--- config.mk ---
export PLATFORM = ihp-sg13g2
export DESIGN_NAME = icc_branch_unit
export DESIGN_NICKNAME = d
export VERILOG_FILES = /design/src/rtl/icc_branch_unit.sv
export SDC_FILE = /design/constraint.sdc
export NUM_CORES = 1
export LEC_CHECK = 0
export ABC_AREA = 1
export BUFFER_PORTS_ARGS = -buffer_cell sg13g2_buf_2
export CAP_MARGIN = 40
export CORE_ASPECT_RATIO = 1.4
export CORE_MARGIN = 30
export CORE_UTILIZATION = 50
export CTS_BUF_LIST = sg13g2_buf_8 sg13g2_buf_16
export CTS_CLUSTER_SIZE = 5
export DETAILED_ROUTE_END_ITERATION = 8
export GPL_TIMING_DRIVEN = 0
export PLACE_DENSITY = 0.79
export SLEW_MARGIN = 20
export SYNTH_ARGS = -nofsm -noshare
export SYNTH_HDL_FRONTEND = slang
export SYNTH_SLANG_ARGS = --single-unit
--- constraint.sdc ---
create_clock -name clk -period 2.45 [get_ports clk]
set_clock_uncertainty 0.1 [all_clocks]
set_input_delay 0 -clock clk [delete_from_list [all_inputs] [get_ports clk]]
set_output_delay 0 -clock clk [all_outputs]
set_load 0.01 [all_outputs]
--- src/rtl/icc_branch_unit.sv ---
// Integer condition-code register and SPARC V8 Bicc resolver with delay-slot/annul tracking.
// Optional build macro ICC_BYPASS_EN: branch evaluation forwards same-cycle ALU flags.
module icc_branch_unit #(
  parameter int ADDR_W = 32,
  parameter int DISP_W = 22
) (
  input  logic              clk,
  input  logic              rst_n,
  input  logic              cc_we,
  input  logic              n_in,
  input  logic              z_in,
  input  logic              v_in,
  input  logic              c_in,
  input  logic              br_valid,
  output logic              br_ready,
  input  logic [3:0]        br_cond,
  input  logic              br_annul,
  input  logic [ADDR_W-1:0] br_pc,
  input  logic [DISP_W-1:0] br_disp,
  input  logic              slot_fire,
  output logic              res_valid,
  output logic              taken,
  output logic [ADDR_W-1:0] target,
  output logic              slot_kill,
  output logic [3:0]        icc,
  output logic              carry_out
);

  typedef enum logic {IDLE, SLOT} state_e;

  state_e            state_q, state_d;
  logic [3:0]        icc_q, icc_d;
  logic              res_valid_q, res_valid_d;
  logic              taken_q, taken_d;
  logic [ADDR_W-1:0] target_q, target_d;
  logic              slot_kill_q, slot_kill_d;

  logic [3:0]        flags_in;
  logic [3:0]        eval_cc;
  logic              cond_true;
  logic              accept;
  logic [ADDR_W-1:0] disp_ext;
  logic [ADDR_W-1:0] br_tgt;

  // Upper half of the cond space is the bitwise negation of the lower half.
  function automatic logic cond_eval(input logic [3:0] cond, input logic [3:0] nzvc);
    logic n, z, v, c, base;
    {n, z, v, c} = nzvc;
    case (cond[2:0])
      3'd0:    base = 1'b0;
      3'd1:    base = z;
      3'd2:    base = z | (n ^ v);
      3'd3:    base = n ^ v;
      3'd4:    base = c | z;
      3'd5:    base = c;
      3'd6:    base = n;
      default: base = v;
    endcase
    return base ^ cond[3];
  endfunction

  assign flags_in = {n_in, z_in, v_in, c_in};

`ifdef ICC_BYPASS_EN
  assign eval_cc  = cc_we ? flags_in : icc_q;
  assign br_ready = (state_q == IDLE);
`else
  // Without forwarding, hold the branch off until the flag write has landed.
  assign eval_cc  = icc_q;
  assign br_ready = (state_q == IDLE) & ~cc_we;
`endif

  assign cond_true = cond_eval(br_cond, eval_cc);
  assign accept    = br_valid & br_ready;
  assign disp_ext  = {{(ADDR_W-DISP_W){br_disp[DISP_W-1]}}, br_disp};
  assign br_tgt    = br_pc + (disp_ext << 2);

  always_comb begin
    state_d     = state_q;
    icc_d       = cc_we ? flags_in : icc_q;
    res_valid_d = 1'b0;
    taken_d     = taken_q;
    target_d    = target_q;
    slot_kill_d = slot_kill_q;
    case (state_q)
      IDLE: begin
        if (accept) begin
          taken_d     = cond_true;
          target_d    = br_tgt;
          // BA,a annuls its slot even though it is taken.
          slot_kill_d = br_annul & (~cond_true | (br_cond == 4'h8));
          res_valid_d = 1'b1;
          state_d     = SLOT;
        end
      end
      SLOT: begin
        if (slot_fire) begin
          state_d     = IDLE;
          slot_kill_d = 1'b0;
        end
      end
      default: state_d = IDLE;
    endcase
  end

  always_ff @(posedge clk or negedge rst_n) begin
    if (!rst_n) begin
      state_q     <= IDLE;
      icc_q       <= '0;
      res_valid_q <= 1'b0;
      taken_q     <= 1'b0;
      target_q    <= '0;
      slot_kill_q <= 1'b0;
    end else begin
      state_q     <= state_d;
      icc_q       <= icc_d;
      res_valid_q <= res_valid_d;
      taken_q     <= taken_d;
      target_q    <= target_d;
      slot_kill_q <= slot_kill_d;
    end
  end

  assign res_valid = res_valid_q;
  assign taken     = taken_q;
  assign target    = target_q;
  assign slot_kill = slot_kill_q;
  assign icc       = icc_q;
  assign carry_out = icc_q[0];

endmodule

--- ihp-sg13g2_excerpts/config.mk ---
# Some lines of ihp-sg13g2/config.mk
# The design's config.mk overrides what is set with ?=.
export DONT_USE_CELLS += \
sg13g2_lgcp_1 \
sg13g2_sighold \
sg13g2_slgcp_1 \
sg13g2_dfrbp_2
export MIN_ROUTING_LAYER    ?= Metal2
export MAX_ROUTING_LAYER    ?= Metal5
--- ihp-sg13g2_excerpts/tech.lef ---
# Some lines of ihp-sg13g2/lef/sg13g2_tech.lef
LAYER Metal2
  TYPE ROUTING ;
  DIRECTION VERTICAL ;
  PITCH 0.48 ;
  WIDTH 0.20 ;
END Metal2
LAYER Metal3
  TYPE ROUTING ;
  DIRECTION HORIZONTAL ;
  PITCH 0.42 ;
  WIDTH 0.20 ;
END Metal3
LAYER Metal4
  TYPE ROUTING ;
  DIRECTION VERTICAL ;
  PITCH 0.48 ;
  WIDTH 0.20 ;
END Metal4
LAYER Metal5
  TYPE ROUTING ;
  DIRECTION HORIZONTAL ;
  PITCH 0.42 ;
  WIDTH 0.20 ;
END Metal5
# Some lines of ihp-sg13g2/lef/sg13g2_stdcell.lef
SITE CoreSite
  CLASS CORE ;
  SIZE 0.48 BY 3.78 ;
END CoreSite
--- ihp-sg13g2_excerpts/setRC.tcl ---
# Some lines of ihp-sg13g2/setRC.tcl
# kohm/um and pF/um, for estimates until the routed wires are extracted.
set_layer_rc -layer Metal2 -resistance 2.53519E-03 -capacitance 1.69121E-04
set_layer_rc -layer Metal3 -resistance 1.54329E-03 -capacitance 1.82832E-04
set_layer_rc -layer Metal4 -resistance 6.31424E-04 -capacitance 1.66454E-04
set_layer_rc -layer Metal5 -resistance 6.84051E-04 -capacitance 8.57431E-05
set_wire_rc -signal -resistance 2.07259E-03 -capacitance 1.73072E-04
set_wire_rc -clock -resistance 2.48603E-03 -capacitance 1.44812E-04
--- ihp-sg13g2_excerpts/cells.lib ---
/* Parts of the Liberty data used for synthesis and timing (excerpt, values as in the source). It
   holds, for a selection of cell families, the type with the most total area after synthesis of the
   first run. It also covers part of the worst setup path after synthesis of the first run. Delay
   tables are given for some arcs of that path, cut to the rows and columns near its slews and
   loads. Other cells, attributes and tables are omitted. */
/* ihp-sg13g2/lib/sg13g2_stdcell_typ_1p20V_25C.lib */
library (sg13g2_stdcell_typ_1p20V_25C) {
  delay_model : table_lookup;
  capacitive_load_unit (1,pf);
  leakage_power_unit : "1pW";
  time_unit : "1ns";
  voltage_unit : "1V";
  input_threshold_pct_fall : 50;
  input_threshold_pct_rise : 50;
  nom_temperature : 25;
  nom_voltage : 1.2;
  output_threshold_pct_fall : 50;
  output_threshold_pct_rise : 50;
  slew_lower_threshold_pct_fall : 20;
  slew_lower_threshold_pct_rise : 20;
  slew_upper_threshold_pct_fall : 80;
  slew_upper_threshold_pct_rise : 80;
  operating_conditions (sg13g2_stdcell_typ_1p20V_25C) {
    process : 1;
    temperature : 25;
    voltage : 1.2;
  }
  lu_table_template (TIMING_DELAY_7x7ds1) {
    variable_1 : input_net_transition;
    variable_2 : total_output_net_capacitance;
  }
  cell (sg13g2_a21oi_1) {
    area : 9.072;
    cell_leakage_power : 114.477;
    pin (Y) {
      direction : "output";
      function : "!((A1*A2)+B1)";
    }
    pin (A1) {
      direction : "input";
      capacitance : 0.00301392;
    }
    pin (A2) {
      direction : "input";
      capacitance : 0.00304949;
    }
    pin (B1) {
      direction : "input";
      capacitance : 0.00287829;
    }
  }
  cell (sg13g2_dfrbpq_1) {
    area : 48.9888;
    cell_leakage_power : 510.516;
    pin (Q) {
      direction : "output";
      function : "IQ";
    }
    pin (CLK) {
      direction : "input";
      capacitance : 0.00276968;
    }
    pin (D) {
      direction : "input";
      capacitance : 0.00141962;
    }
    pin (RESET_B) {
      direction : "input";
      capacitance : 0.00508666;
    }
    ff (IQ,IQN) {
      clear : "RESET_B'";
      clocked_on : "CLK";
      next_state : "D";
    }
  }
  cell (sg13g2_nand2_1) {
    area : 7.2576;
    cell_leakage_power : 81.2456;
    pin (Y) {
      direction : "output";
      function : "!(A*B)";
      timing () {
        related_pin : "A";
        timing_sense : negative_unate;
        timing_type : combinational;
        cell_rise (TIMING_DELAY_7x7ds1) {
          index_1 ("0.0186, 0.0966");
          index_2 ("0.001, 0.0234");
          values ( \
            "0.022718, 0.0868603", \
            "0.0437056, 0.129513" \
          );
        }
      }
    }
    pin (A) {
      direction : "input";
      capacitance : 0.00288593;
    }
    pin (B) {
      direction : "input";
      capacitance : 0.00297812;
    }
  }
  cell (sg13g2_nand2_2) {
    area : 10.8864;
    pin (Y) {
      direction : "output";
      function : "!(A*B)";
      timing () {
        related_pin : "A";
        timing_sense : negative_unate;
        timing_type : combinational;
        cell_fall (TIMING_DELAY_7x7ds1) {
          index_1 ("0.0186, 0.0966, 0.174");
          index_2 ("0.001, 0.0468");
          values ( \
            "0.027759, 0.128487", \
            "0.0486642, 0.169885", \
            "0.0604594, 0.205843" \
          );
        }
      }
      timing () {
        related_pin : "B";
        timing_sense : negative_unate;
        timing_type : combinational;
        cell_fall (TIMING_DELAY_7x7ds1) {
          index_1 ("0.0186, 0.0966");
          index_2 ("0.001, 0.0468");
          values ( \
            "0.0335398, 0.133185", \
            "0.0573555, 0.170153" \
          );
        }
      }
    }
    pin (A) {
      direction : "input";
      capacitance : 0.00559162;
    }
    pin (B) {
      direction : "input";
      capacitance : 0.00571313;
    }
  }
  cell (sg13g2_nand2b_2) {
    area : 14.5152;
    pin (Y) {
      direction : "output";
      function : "!(!A_N*B)";
      timing () {
        related_pin : "B";
        timing_sense : negative_unate;
        timing_type : combinational;
        cell_rise (TIMING_DELAY_7x7ds1) {
          index_1 ("0.0186, 0.0966, 0.174");
          index_2 ("0.001, 0.0468");
          values ( \
            "0.0202435, 0.0865096", \
            "0.0386663, 0.129232", \
            "0.0476274, 0.162803" \
          );
        }
      }
    }
    pin (A_N) {
      direction : "input";
      capacitance : 0.00219968;
    }
    pin (B) {
      direction : "input";
      capacitance : 0.00561566;
    }
  }
  cell (sg13g2_nand4_1) {
    area : 10.8864;
    pin (Y) {
      direction : "output";
      function : "!(A*B*C*D)";
      timing () {
        related_pin : "A";
        timing_sense : negative_unate;
        timing_type : combinational;
        cell_fall (TIMING_DELAY_7x7ds1) {
          index_1 ("0.0186, 0.0966, 0.174");
          index_2 ("0.001, 0.0234");
          values ( \
            "0.0571422, 0.23621", \
            "0.0832838, 0.269501", \
            "0.101703, 0.302745" \
          );
        }
      }
    }
    pin (A) {
      direction : "input";
      capacitance : 0.00287103;
    }
    pin (B) {
      direction : "input";
      capacitance : 0.00301034;
    }
    pin (C) {
      direction : "input";
      capacitance : 0.00302907;
    }
    pin (D) {
      direction : "input";
      capacitance : 0.00299934;
    }
  }
  cell (sg13g2_nor2_1) {
    area : 7.2576;
    cell_leakage_power : 82.9235;
    pin (Y) {
      direction : "output";
      function : "!(A+B)";
    }
    pin (A) {
      direction : "input";
      capacitance : 0.00304068;
    }
    pin (B) {
      direction : "input";
      capacitance : 0.00291906;
    }
  }
  cell (sg13g2_o21ai_1) {
    area : 9.072;
    pin (Y) {
      direction : "output";
      function : "!((A1+A2)*B1)";
      timing () {
        related_pin : "A1";
        timing_sense : negative_unate;
        timing_type : combinational;
        cell_rise (TIMING_DELAY_7x7ds1) {
          index_1 ("0.0186, 0.0966");
          index_2 ("0.001, 0.0234");
          values ( \
            "0.0668415, 0.223627", \
            "0.0953483, 0.256032" \
          );
        }
      }
    }
    pin (A1) {
      direction : "input";
      capacitance : 0.00337155;
    }
    pin (A2) {
      direction : "input";
      capacitance : 0.0033406;
    }
    pin (B1) {
      direction : "input";
      capacitance : 0.00320963;
    }
  }
  cell (sg13g2_xor2_1) {
    area : 14.5152;
    cell_leakage_power : 184.817;
    pin (X) {
      direction : "output";
      function : "(A^B)";
    }
    pin (A) {
      direction : "input";
      capacitance : 0.00574527;
    }
    pin (B) {
      direction : "input";
      capacitance : 0.00513561;
    }
  }
}
== Use of the excerpt's cells after synthesis of the first run ==
{| class="wikitable"
|+ Instances and area
! cell !! number !! total area (sq um)
|-
| dfrbpq_1 || 40 || 1959.6
|-
| nand2_1 || 61 || 442.7
|-
| nand2_2 || 36 || 391.9
|-
| nor2_1 || 53 || 384.7
|-
| a21oi_1 || 39 || 353.8
|-
| xor2_1 || 18 || 261.3
|-
| o21ai_1 || 17 || 154.2
|-
| nand2b_2 || 4 || 58.1
|-
| nand4_1 || 1 || 10.9
|-
| other types (21) || 116 || 1183.0
|-
| total || 385 || 5200.0
|}

== Cell delays on the worst setup path before layout of the first run ==
OpenSTA, ideal clock, no wires.

* Path kind: input to register
* Arrival at the input port: 0.0000 ns

{| class="wikitable"
|+ Arc by arc
! cell !! timing arc !! transitions !! slew at the input (ns) !! load capacitance (pF) !! arc delay (ns)
|-
| nand2_2 || B to Y || rise to fall || 0.0000 || 0.0090 || 0.0446
|-
| o21ai_1 || A1 to Y || fall to rise || 0.0362 || 0.0080 || 0.1228
|-
| nand2_1 || A to Y || rise to fall || 0.1158 || 0.0055 || 0.0799
|-
| nand2_2 || A to Y || fall to rise || 0.0601 || 0.0109 || 0.0474
|-
| nand2_2 || A to Y || rise to fall || 0.0398 || 0.0083 || 0.0505
|-
| nand2_2 || A to Y || fall to rise || 0.0408 || 0.0059 || 0.0336
|-
| nand3_1 || A to Y || rise to fall || 0.0270 || 0.0115 || 0.1109
|-
| nand2_2 || A to Y || fall to rise || 0.1192 || 0.0088 || 0.0581
|-
| nand3_1 || A to Y || rise to fall || 0.0465 || 0.0055 || 0.0814
|-
| nand2b_2 || B to Y || fall to rise || 0.0740 || 0.0109 || 0.0514
|-
| nand2_2 || A to Y || rise to fall || 0.0423 || 0.0055 || 0.0446
|-
| nand2_2 || A to Y || fall to rise || 0.0334 || 0.0109 || 0.0393
|-
| [... 5 more ...] || -- || -- || -- || -- || --
|-
| nand2b_2 || B to Y || fall to rise || 0.0414 || 0.0059 || 0.0335
|-
| nand3_1 || A to Y || rise to fall || 0.0304 || 0.0084 || 0.0936
|-
| nand2b_2 || B to Y || fall to rise || 0.0962 || 0.0088 || 0.0538
|-
| nand4_1 || A to Y || rise to fall || 0.0426 || 0.0055 || 0.1016
|-
| nand2_2 || A to Y || fall to rise || 0.1009 || 0.0109 || 0.0593
|-
| nand2_2 || A to Y || rise to fall || 0.0475 || 0.0055 || 0.0461
|-
| nand2_2 || A to Y || fall to rise || 0.0352 || 0.0165 || 0.0485
|-
| nand2_2 || A to Y || rise to fall || 0.0518 || 0.0057 || 0.0479
|-
| nand2_1 || A to Y || fall to rise || 0.0402 || 0.0057 || 0.0433
|-
| nand2b_2 || B to Y || rise to fall || 0.0390 || 0.0028 || 0.0373
|-
| nand3_1 || A to Y || fall to rise || 0.0260 || 0.0029 || 0.0335
|-
| nand2_1 || A to Y || rise to fall || 0.0391 || 0.0014 || 0.0380
|}

* Arrival time: 1.6130 ns
* Data required time: 2.2304 ns
* Slack: 0.6174 ns

==> results_dict.tcl, run 1 <==
set metrics [dict create \
    drv_fanout 0 \
    cts.htree.levels 3 \
    globalplace.congestion 0.5793 \
    ctsLongestPathBuffers 2 \
    antenna_found_initial 0 \
    die_h_um 180.7 \
    slew_headroom 0.9013 \
    path_class "in2reg" \
    leakage_uw 0.2473 \
    core_mm2 0.01007 \
    post-route-min-period_ps 2142 \
    comb_power_share 0.259 \
    avgViaCountPerCell 5.234 \
    status "finished, final reports clean" \
    hold_violations 0 \
    wl_per_cell_um 24.26 \
    start_kind "input port" \
    crit_fanout 3 \
    cts_sinks 40 \
    cts_buffers 9 \
    dp_hpwl_um 10560 \
    drt_iter0_drc 113 \
    cap_violations 0 \
    ys_ff_latch 40 \
    drive_above_1_share 0.3210 \
    post-synth-top-area-cell "dfrbpq_1" \
    drt_pre_antenna_iters 4 \
    wl_metal4_um 152 \
    finalWirelength_um 13150 \
    start_util 0.5165 \
    p_int_uw 1583 \
    crit_required_ps 2400 \
    highest_layer "Metal5" \
    num_rows 31 \
    slew_violations 0 \
    root_buffer "buf_8" \
    final_area_mm2 0.006813 \
    n_fill_cell 532 \
    insertion_delay_ps 170 \
    num_antenna_cells 0 \
    metal3WireLength_um 5528 \
    cts_tree "done" \
    p_seq_frac 0.532 \
    finalNetCount 612 \
    io_pins 109 \
    wl_metal2_um 7447 \
    fin_ws_ps 308.0 \
    postSynthAreaPerCell_um2 13.51 \
    synth.distinct_cells 30 \
    fin_hold_ws_ps 11.16 \
    grt_pass1_wl_um 19520 \
    clk_pin_slew_ps 30 \
    cpPeakStageDelay_ps 210 \
    tightest_slew_ps 247.6 \
    rsz0062_at_grt "no" \
    finalCritPeriodShare 0.8743 \
    num_vias 2837 \
    drcViolationCount 0 \
    setup_viol 0 \
    synthTopCellsByArea "dfrbpq_1 38%, nand2_1 8.5%, nand2_2 7.5%" \
    max_freq_mhz 466.9 \
    setup_tns_ps 0 \
    grt_max_degree 9 \
    taps 0 \
    fp.dieArea_mm2 0.02641 \
    place_ws_ps 268.2 \
    power_switching_uw 493.6 \
    worstPathArrival_ps 2090 \
    synth_area_mm2 0.005200 \
    synthCells 385 \
    place_area_mm2 0.006280 \
    critPathCaptureType "flip-flop" \
    syn2layout_area_growth_pct 31.02 \
    die_x_um 146.2 \
    cpMostUsedCell "nand2_2" \
    grt_usage 0.06623 \
    hold_path.class "in2reg" \
    clock_power_share 0.209 \
    yosys_warnings 1 \
    ant_nets 0 \
    grt_overflow 0 \
    synth_nets 453 \
    yosysTopAreaCellShare 0.3768 \
    p_per_area_mw_per_mm2 304.8 \
    slowest_stage "dlygate4sd2_1" \
    swShare 0.2377 \
    vdd_drop_max_mv 3.988 \
    grt_pass1_vias 2800 \
    io_buffer_count 107 \
    seq_area_frac_synth 0.3768 \
]
-- what timing repair did --
| action | in CTS | in global routing |
|---|---|---|
| resized for setup | 0 | 1 |
| setup endpoints to repair | 0 | 7 |
| hold endpoints to repair | 9 | 0 |
| hold buffers | 15 | 0 |
| setup buffers | 0 | 12 |
-- cell type report --
type / instances / area, um2 / area share
multi-input cells: 301 / 2898 / 0.4253
clock buffers: 9 / 212.3 / 0.03116
repair buffers: 148 / 1401 / 0.2056
flip-flops and latches: 40 / 1960 / 0.2876
plain buffers: 10 / 145.2 / 0.02130
inverters: 34 / 197.8 / 0.02903
-- state kept, by name (all words and copies together), names as in the netlist --
| signal | count |
|---|---|
| res_valid | 1 |
| taken | 1 |
| icc | 4 |
| state_q | 1 |
| slot_kill | 1 |
| target | 32 |
-- Yosys cell counts --
cell / count
buf_2: 1
and3_1: 1
a21o_1: 1
buf_16: 1
nand3b_1: 1
nand2_2: 36
inv_1: 31
nand2b_2: 4
inv_4: 2
xnor2_1: 17
nor2b_1: 6
nand3_1: 14
buf_8: 2
buf_1: 6
or2_2: 6
or2_1: 5
a221oi_1: 1
a22oi_1: 1
xor2_1: 18
nor2_1: 53
nand4_1: 1
inv_2: 1
nand2_1: 61
o21ai_1: 17
a21oi_1: 39
nor2_2: 6
nand2b_1: 5
dfrbpq_1: 40
nor3_1: 2
mux2_1: 6
-- through the flow --
stage                     utilization  std cells  power (uW)
after global placement         0.6129        492        1601
final                          0.6767        542        2077
after CTS                      0.6691        531        2077
after floorplan                     -        385        1376
after detailed placement       0.6237        507        1623
after global routing           0.6767        542        2171
-- metal layers --
layer   track usage  vias up
Metal2       0.1711     1233
Metal4    0.0001676        2
Metal5            0        -
Metal1            -     1563
Metal3       0.1011       39
-- path summary, 6_finish.rpt --
check | start | to | slack [ps] | depth (start not counted)
max in group asynchronous | rst_n | target[1] | 1780 | 3
setup reg to reg | state_q | target[26] | 950 | 9
min in group asynchronous | rst_n | target[5] | 180 | 2
hold reg to reg | target[30] | target[30] | 190 | 2
setup / recovery | br_pc[2] | target[23] | 310 | 29
hold / removal | br_cond[3] | slot_kill | 10 | 4
-- placed cells by master (no fill, tap or decap), drive strengths merged --
cell         Yosys  final
nand4            1      1
xor2            18     18
or2             11     11
a221oi           1      1
inv             34     34
dlygate4sd3      0     14
a22oi            1      1
nand2           97     97
nor2            59     59
nor2b            6      6
mux2             6      6
nor3             2      2
xnor2           17     17
nand3b           1      1
buf             10    152
a21o             1      1
a21oi           39     39
nand3           14     14
o21ai           17     17
nand2b           9      9
and3             1      1
dlygate4sd2      0      1
dfrbpq          40     40
-- worst max-delay path: cells and delay by family --
family / cells / cell delay [ps]
AND/OR/NAND/NOR: 21 / 1320
AO/OA/AOI/OAI: 2 / 190
buffers and inverters: 5 / 480
XOR/XNOR: 1 / 100
-- power by group through the flow --
stage	sequential [uW]	clock (uW)	combinational, uW
2_1_floorplan	1130	0	242
3_3_place_gp	1100	0	496
3_5_place_dp	1110	0	515
4_1_cts	1100	438	534
5_1_grt	1110	463	593
6_report	1100	434	538
-- cells by family after synthesis --
| group | after synthesis | share of synthesized area |
|---|---|---|
| and+or+nand+nor | 201 | 0.3336 |
| buffers and inverters | 44 | 0.06595 |
| xor gates and xnor gates | 35 | 0.09770 |
| AOI/OAI and AO/OA | 59 | 0.1050 |
| muxes | 6 | 0.02094 |
| DFF | 40 | 0.3768 |
No activity file was read; power rests on OpenSTA's default activity.
==> run 2, diff against run 1 <==
==> constraint.sdc (replaced) <==
create_clock -name clk -period 2.54 [get_ports clk]
set_clock_uncertainty 0.1 [all_clocks]
set_input_delay 0 -clock clk [delete_from_list [all_inputs] [get_ports clk]]
set_output_delay 0 -clock clk [all_outputs]
set_load 0.01 [all_outputs]
==> results_dict.tcl, run 2 (synthesis results as in run 1) <==
set metrics [dict create \
    clk_pin_slew_ps 30 \
    reg2reg_from "state_q" \
    fp.dieArea_mm2 0.02641 \
    cts_buffers 9 \
    hold_path.class "in2reg" \
    reg2reg_to "target[26]" \
    ctsLongestPathBuffers 2 \
    antenna_found_initial 0 \
    cts_sinks 40 \
    layout_commonest_cell "buf_2" \
    tightest_slew_ps 247.6 \
    critPathCaptureType "flip-flop" \
    worst-r2r-setup-slack_ps 1040 \
    critPathTopFamily "simple AND/OR/NAND/NOR gates" \
    p_seq_frac 0.533 \
    finalCritPeriodShare 0.9217 \
    post-route-min-period_ps 2341 \
    leakage_uw 0.2496 \
    p_per_area_mw_per_mm2 295.1 \
    cpMostUsedCell "nand2_2" \
    drv_fanout 0 \
    syn2layout_area_growth_pct 30.11 \
    avgViaCountPerCell 5.247 \
    drt_pre_antenna_iters 4 \
    comb_power_share 0.257 \
    drcViolationCount 0 \
    vdd_drop_max_mv 3.966 \
    clock_power_share 0.210 \
    start_kind "input port" \
    crit_required_ps 2490 \
    setup_viol 0 \
    core_mm2 0.01007 \
    final_area_mm2 0.006766 \
    drive_above_1_share 0.3271 \
    drt_iter0_drc 125 \
    final_cell_mix "108 x buf_2, 61 x nand2_1, 53 x nor2_1" \
    io_buffer_count 107 \
    globalplace.congestion 0.5793 \
    num_antenna_cells 0 \
    cts_resized 0 \
    io_pins 109 \
    root_buffer "buf_8" \
    cts_tree "done" \
    worstPathArrival_ps 2290 \
    cts.htree.levels 3 \
    grt_max_degree 9 \
    p_int_uw 1523 \
    largest_register_ff_count 32 \
    finalNetCount 605 \
    wl_per_cell_um 24.41 \
    min-delay-start "br_cond[3]" \
    cap_violations 0 \
    insertion_delay_ps 170 \
    reg2reg_depth 9 \
    crit_buf_inv 2 \
    die_h_um 180.7 \
    power_switching_uw 472.9 \
    hold_violations 0 \
    dp_hpwl_um 10560 \
    start_util 0.5165 \
    n_fill_cell 537 \
    grt_pass1_vias 2800 \
    holdPathStages 4 \
    max_freq_mhz 427.2 \
    finalWirelength_um 13060 \
    slew_violations 0 \
    path_class "in2reg" \
    grt_overflow 0 \
    num_rows 31 \
    taps 0 \
    cpPeakStageDelay_ps 350 \
    grt_usage 0.06623 \
    slowest_stage "dlygate4sd3_1" \
    swShare 0.2369 \
    crit_fanout 3 \
    ant_nets 0 \
    status "finished, final reports clean" \
    slew_headroom 0.9013 \
    die_x_um 146.2 \
    utilization 0.6720 \
    min_to "slot_kill" \
    place_area_mm2 0.006280 \
    num_vias 2807 \
    grt_pass1_wl_um 19520 \
]
[run 2: power by group through the flow]
stage	logic (uW)	clock network, uW	registers, uW
final	513	419	1060
after global routing	566	446	1070
after CTS	515	423	1070
after detailed placement	496	0	1070
after global placement	479	0	1070
after floorplan	233	0	1090
[run 2: stage by stage]
step / std cells / hold slack, ps / setup slack [ps] / power [uW] / setup TNS, ps
6_report: 535 / 11.04 / 199.0 / 1996 / 0
5_1_grt: 535 / 12.80 / -20.40 / 2088 / -36.42
4_1_cts: 531 / 0.4926 / 162.3 / 2004 / 0
3_5_place_dp: 507 / 60.51 / 358.2 / 1565 / 0
3_3_place_gp: 492 / 53.61 / 408.8 / 1544 / 0
2_1_floorplan: 385 / -58.86 / 707.4 / 1327 / 0
[run 2: timing repair]
| action | in CTS | in global routing |
|---|---|---|
| setup buffers | 0 | 4 |
| hold endpoints to repair | 9 | 0 |
| hold buffers | 15 | 0 |
| setup endpoints to repair | 0 | 6 |
[run 2: how the worst max path moves through the flow]
stage                         from         end  slack [ps]  depth (start not counted)
after floorplan           br_pc[2]  target[31]         710                         29
after global placement    br_pc[2]  target[29]         410                         30
after detailed placement  br_pc[2]  target[29]         360                         30
after CTS                 br_pc[2]  target[29]         160                         31
after global routing      br_pc[2]  target[31]         -20                         31
final                     br_pc[2]  target[29]         200                         31
[run 2: tightest hold or removal path, delay by kind of cell]
kind	cells	cell delay (ps)
compound gates	2	130
buf+inv	1	70
simple gates	1	40
[run 2: final cells by class]
| type | count | area [um2] | share of cell area |
|---|---|---|---|
| Multi-Input combinational cell | 301 | 2898 | 0.4283 |
| Timing Repair Buffer | 141 | 1354 | 0.2001 |
| Buffer | 10 | 145.2 | 0.02145 |
| Clock buffer | 9 | 212.3 | 0.03138 |
| Inverter | 34 | 197.8 | 0.02923 |
| Sequential cell | 40 | 1960 | 0.2896 |
[run 2: layer usage]
metal / routed length [um] / share of wire / vias up / global-route usage
Metal4: 121 / 0.0093 / 0 / 0.0001676
Metal2: 7382 / 0.57 / 1226 / 0.1711
Metal1: - / - / 1549 / -
Metal3: 5552 / 0.43 / 32 / 0.1011
Metal5: 0 / 0 / - / 0
==> run 3, diff against run 2 <==
--- a/config.mk
+++ b/config.mk
@@ -14,7 +14,7 @@
 export CTS_BUF_LIST = sg13g2_buf_8 sg13g2_buf_16
 export CTS_CLUSTER_SIZE = 5
 export DETAILED_ROUTE_END_ITERATION = 8
-export GPL_TIMING_DRIVEN = 0
+export GPL_TIMING_DRIVEN = 1
 export PLACE_DENSITY = 0.79
 export SLEW_MARGIN = 20
 export SYNTH_ARGS = -nofsm -noshare
==> results_dict.tcl, run 3 (synthesis results as in run 1) <==
set metrics [dict create \
    p_seq_frac 0.534 \
    dp.cells 501 \
    syn2layout_area_growth_pct 28.51 \
    cpPeakStageDelay_ps 200 \
    swShare 0.2399 \
    grt_usage 0.06512 \
    insertion_delay_ps 170 \
    avgViaCountPerCell 5.368 \
    cts_tree "done" \
    vdd_drop_max_mv 2.617 \
    die_h_um 180.7 \
    wl_metal4_um 181 \
    place_ws_ps 399.3 \
    drt_pre_antenna_iters 4 \
    crit_required_ps 2500 \
    largest_register_ff_count 32 \
    wl_per_cell_um 24.18 \
    p_per_area_mw_per_mm2 298.8 \
    grt_max_degree 9 \
    rsz0062_at_grt "no" \
    status "finished, final reports clean" \
    final_cell_mix "108 x buf_2, 59 x nand2_1, 53 x nor2_1" \
    worstPathArrival_ps 2050 \
    post-route-min-period_ps 2096 \
    clk_pin_slew_ps 30 \
    slowest_stage "dlygate4sd2_1" \
    io_pins 109 \
    wl_metal2_um 7141 \
    slew_headroom 0.9119 \
    tightest_slew_ps 220.9 \
    critPathCaptureType "flip-flop" \
    drive_above_1_share 0.3283 \
    drcViolationCount 0 \
    root_buffer "buf_8" \
    cts.htree.levels 3 \
    p_int_uw 1517 \
    taps 0 \
    num_vias 2845 \
    fin_ws_ps 443.9 \
    slew_violations 0 \
    cpMostUsedCell "nand2_2" \
    finalNetCount 600 \
    hold_violations 0 \
    start_util 0.5165 \
    setup_tns_ps 0 \
    hold_path.class "in2reg" \
    finalWirelength_um 12820 \
    num_rows 31 \
    drv_fanout 0 \
    cts_buffers 9 \
    max_freq_mhz 477.1 \
    metal3WireLength_um 5474 \
    drt_iter0_drc 153 \
    leakage_uw 0.2575 \
    cts_sinks 40 \
    num_antenna_cells 0 \
    clock_power_share 0.213 \
    comb_power_share 0.253 \
    start_kind "input port" \
    setup_viol 0 \
    ctsLongestPathBuffers 2 \
    io_buffer_count 108 \
    dp_hpwl_um 10340 \
    globalplace.congestion 0.5879 \
    die_x_um 146.2 \
    cap_violations 0 \
    antenna_found_initial 0 \
    ant_nets 0 \
    fin_hold_ws_ps 22.63 \
    power_switching_uw 479.1 \
    core_mm2 0.01007 \
    grt_overflow 0 \
    layout_commonest_cell "buf_2" \
    crit_fanout 3 \
    grt_pass1_vias 2830 \
    fp.dieArea_mm2 0.02641 \
    path_class "in2reg" \
    layout.cells.non_filler 530 \
    grt_pass1_wl_um 19260 \
    finalCritPeriodShare 0.8252 \
]
## run 3: per-layer routing
metal | global-route usage | part of all wire | vias to the layer above
Metal5 | 0 | 0.0013 | -
Metal4 | 0 | 0.014 | 2
Metal3 | 0.09894 | 0.43 | 49
Metal2 | 0.1689 | 0.56 | 1257
Metal1 | - | - | 1537
## run 3: path summary, 6_finish.rpt
kind,start,to,slack [ps],depth (start not counted)
min reg2reg,target[2],target[2],190,2
max reg2reg,state_q,slot_kill,620,9
min,br_pc[7],target[7],20,4
max in group asynchronous,rst_n,target[10],1550,4
max,br_pc[2],target[29],440,29
min in group asynchronous,rst_n,target[3],320,2
## run 3: layout make-up
type                       instances  area (um2)
fill                             521        3386
multi-input combinational        301        2905
sequential                        40        1960
timing repair buffer             146        1408
clock buffer                       9       212.3
inverter                          34       197.8
## run 3: per-stage QoR
step / cell area, um2 / total power (uW) / util
after global placement: 6167 / 1539 / 0.6125
after CTS: 6657 / 1997 / 0.6612
after floorplan: 5200 / 1327 / -
after detailed placement: 6167 / 1554 / 0.6125
final: 6682 / 1997 / 0.6637
after global routing: 6682 / 2087 / 0.6637
## run 3: power by group through the flow
stage / combinational [uW] / sequential, uW / clock, uW
after global routing: 556 / 1080 / 453
after CTS: 504 / 1070 / 427
final: 505 / 1070 / 426
after global placement: 471 / 1070 / 0
after floorplan: 233 / 1090 / 0
after detailed placement: 482 / 1070 / 0
## run 3: worst max-delay path: cells and delay by family
family | cells | cell delay (ps)
buffers and inverters | 1 | 200
and+or+nand+nor | 27 | 1750
AOI/OAI and AO/OA | 1 | 110
## run 3: timing repair
action / CTS / global route
setup buffers: 0 / 4
setup endpoints to repair: 0 / 5
hold buffers: 17 / 0
resized for setup: 0 / 3
hold endpoints to repair: 10 / 0
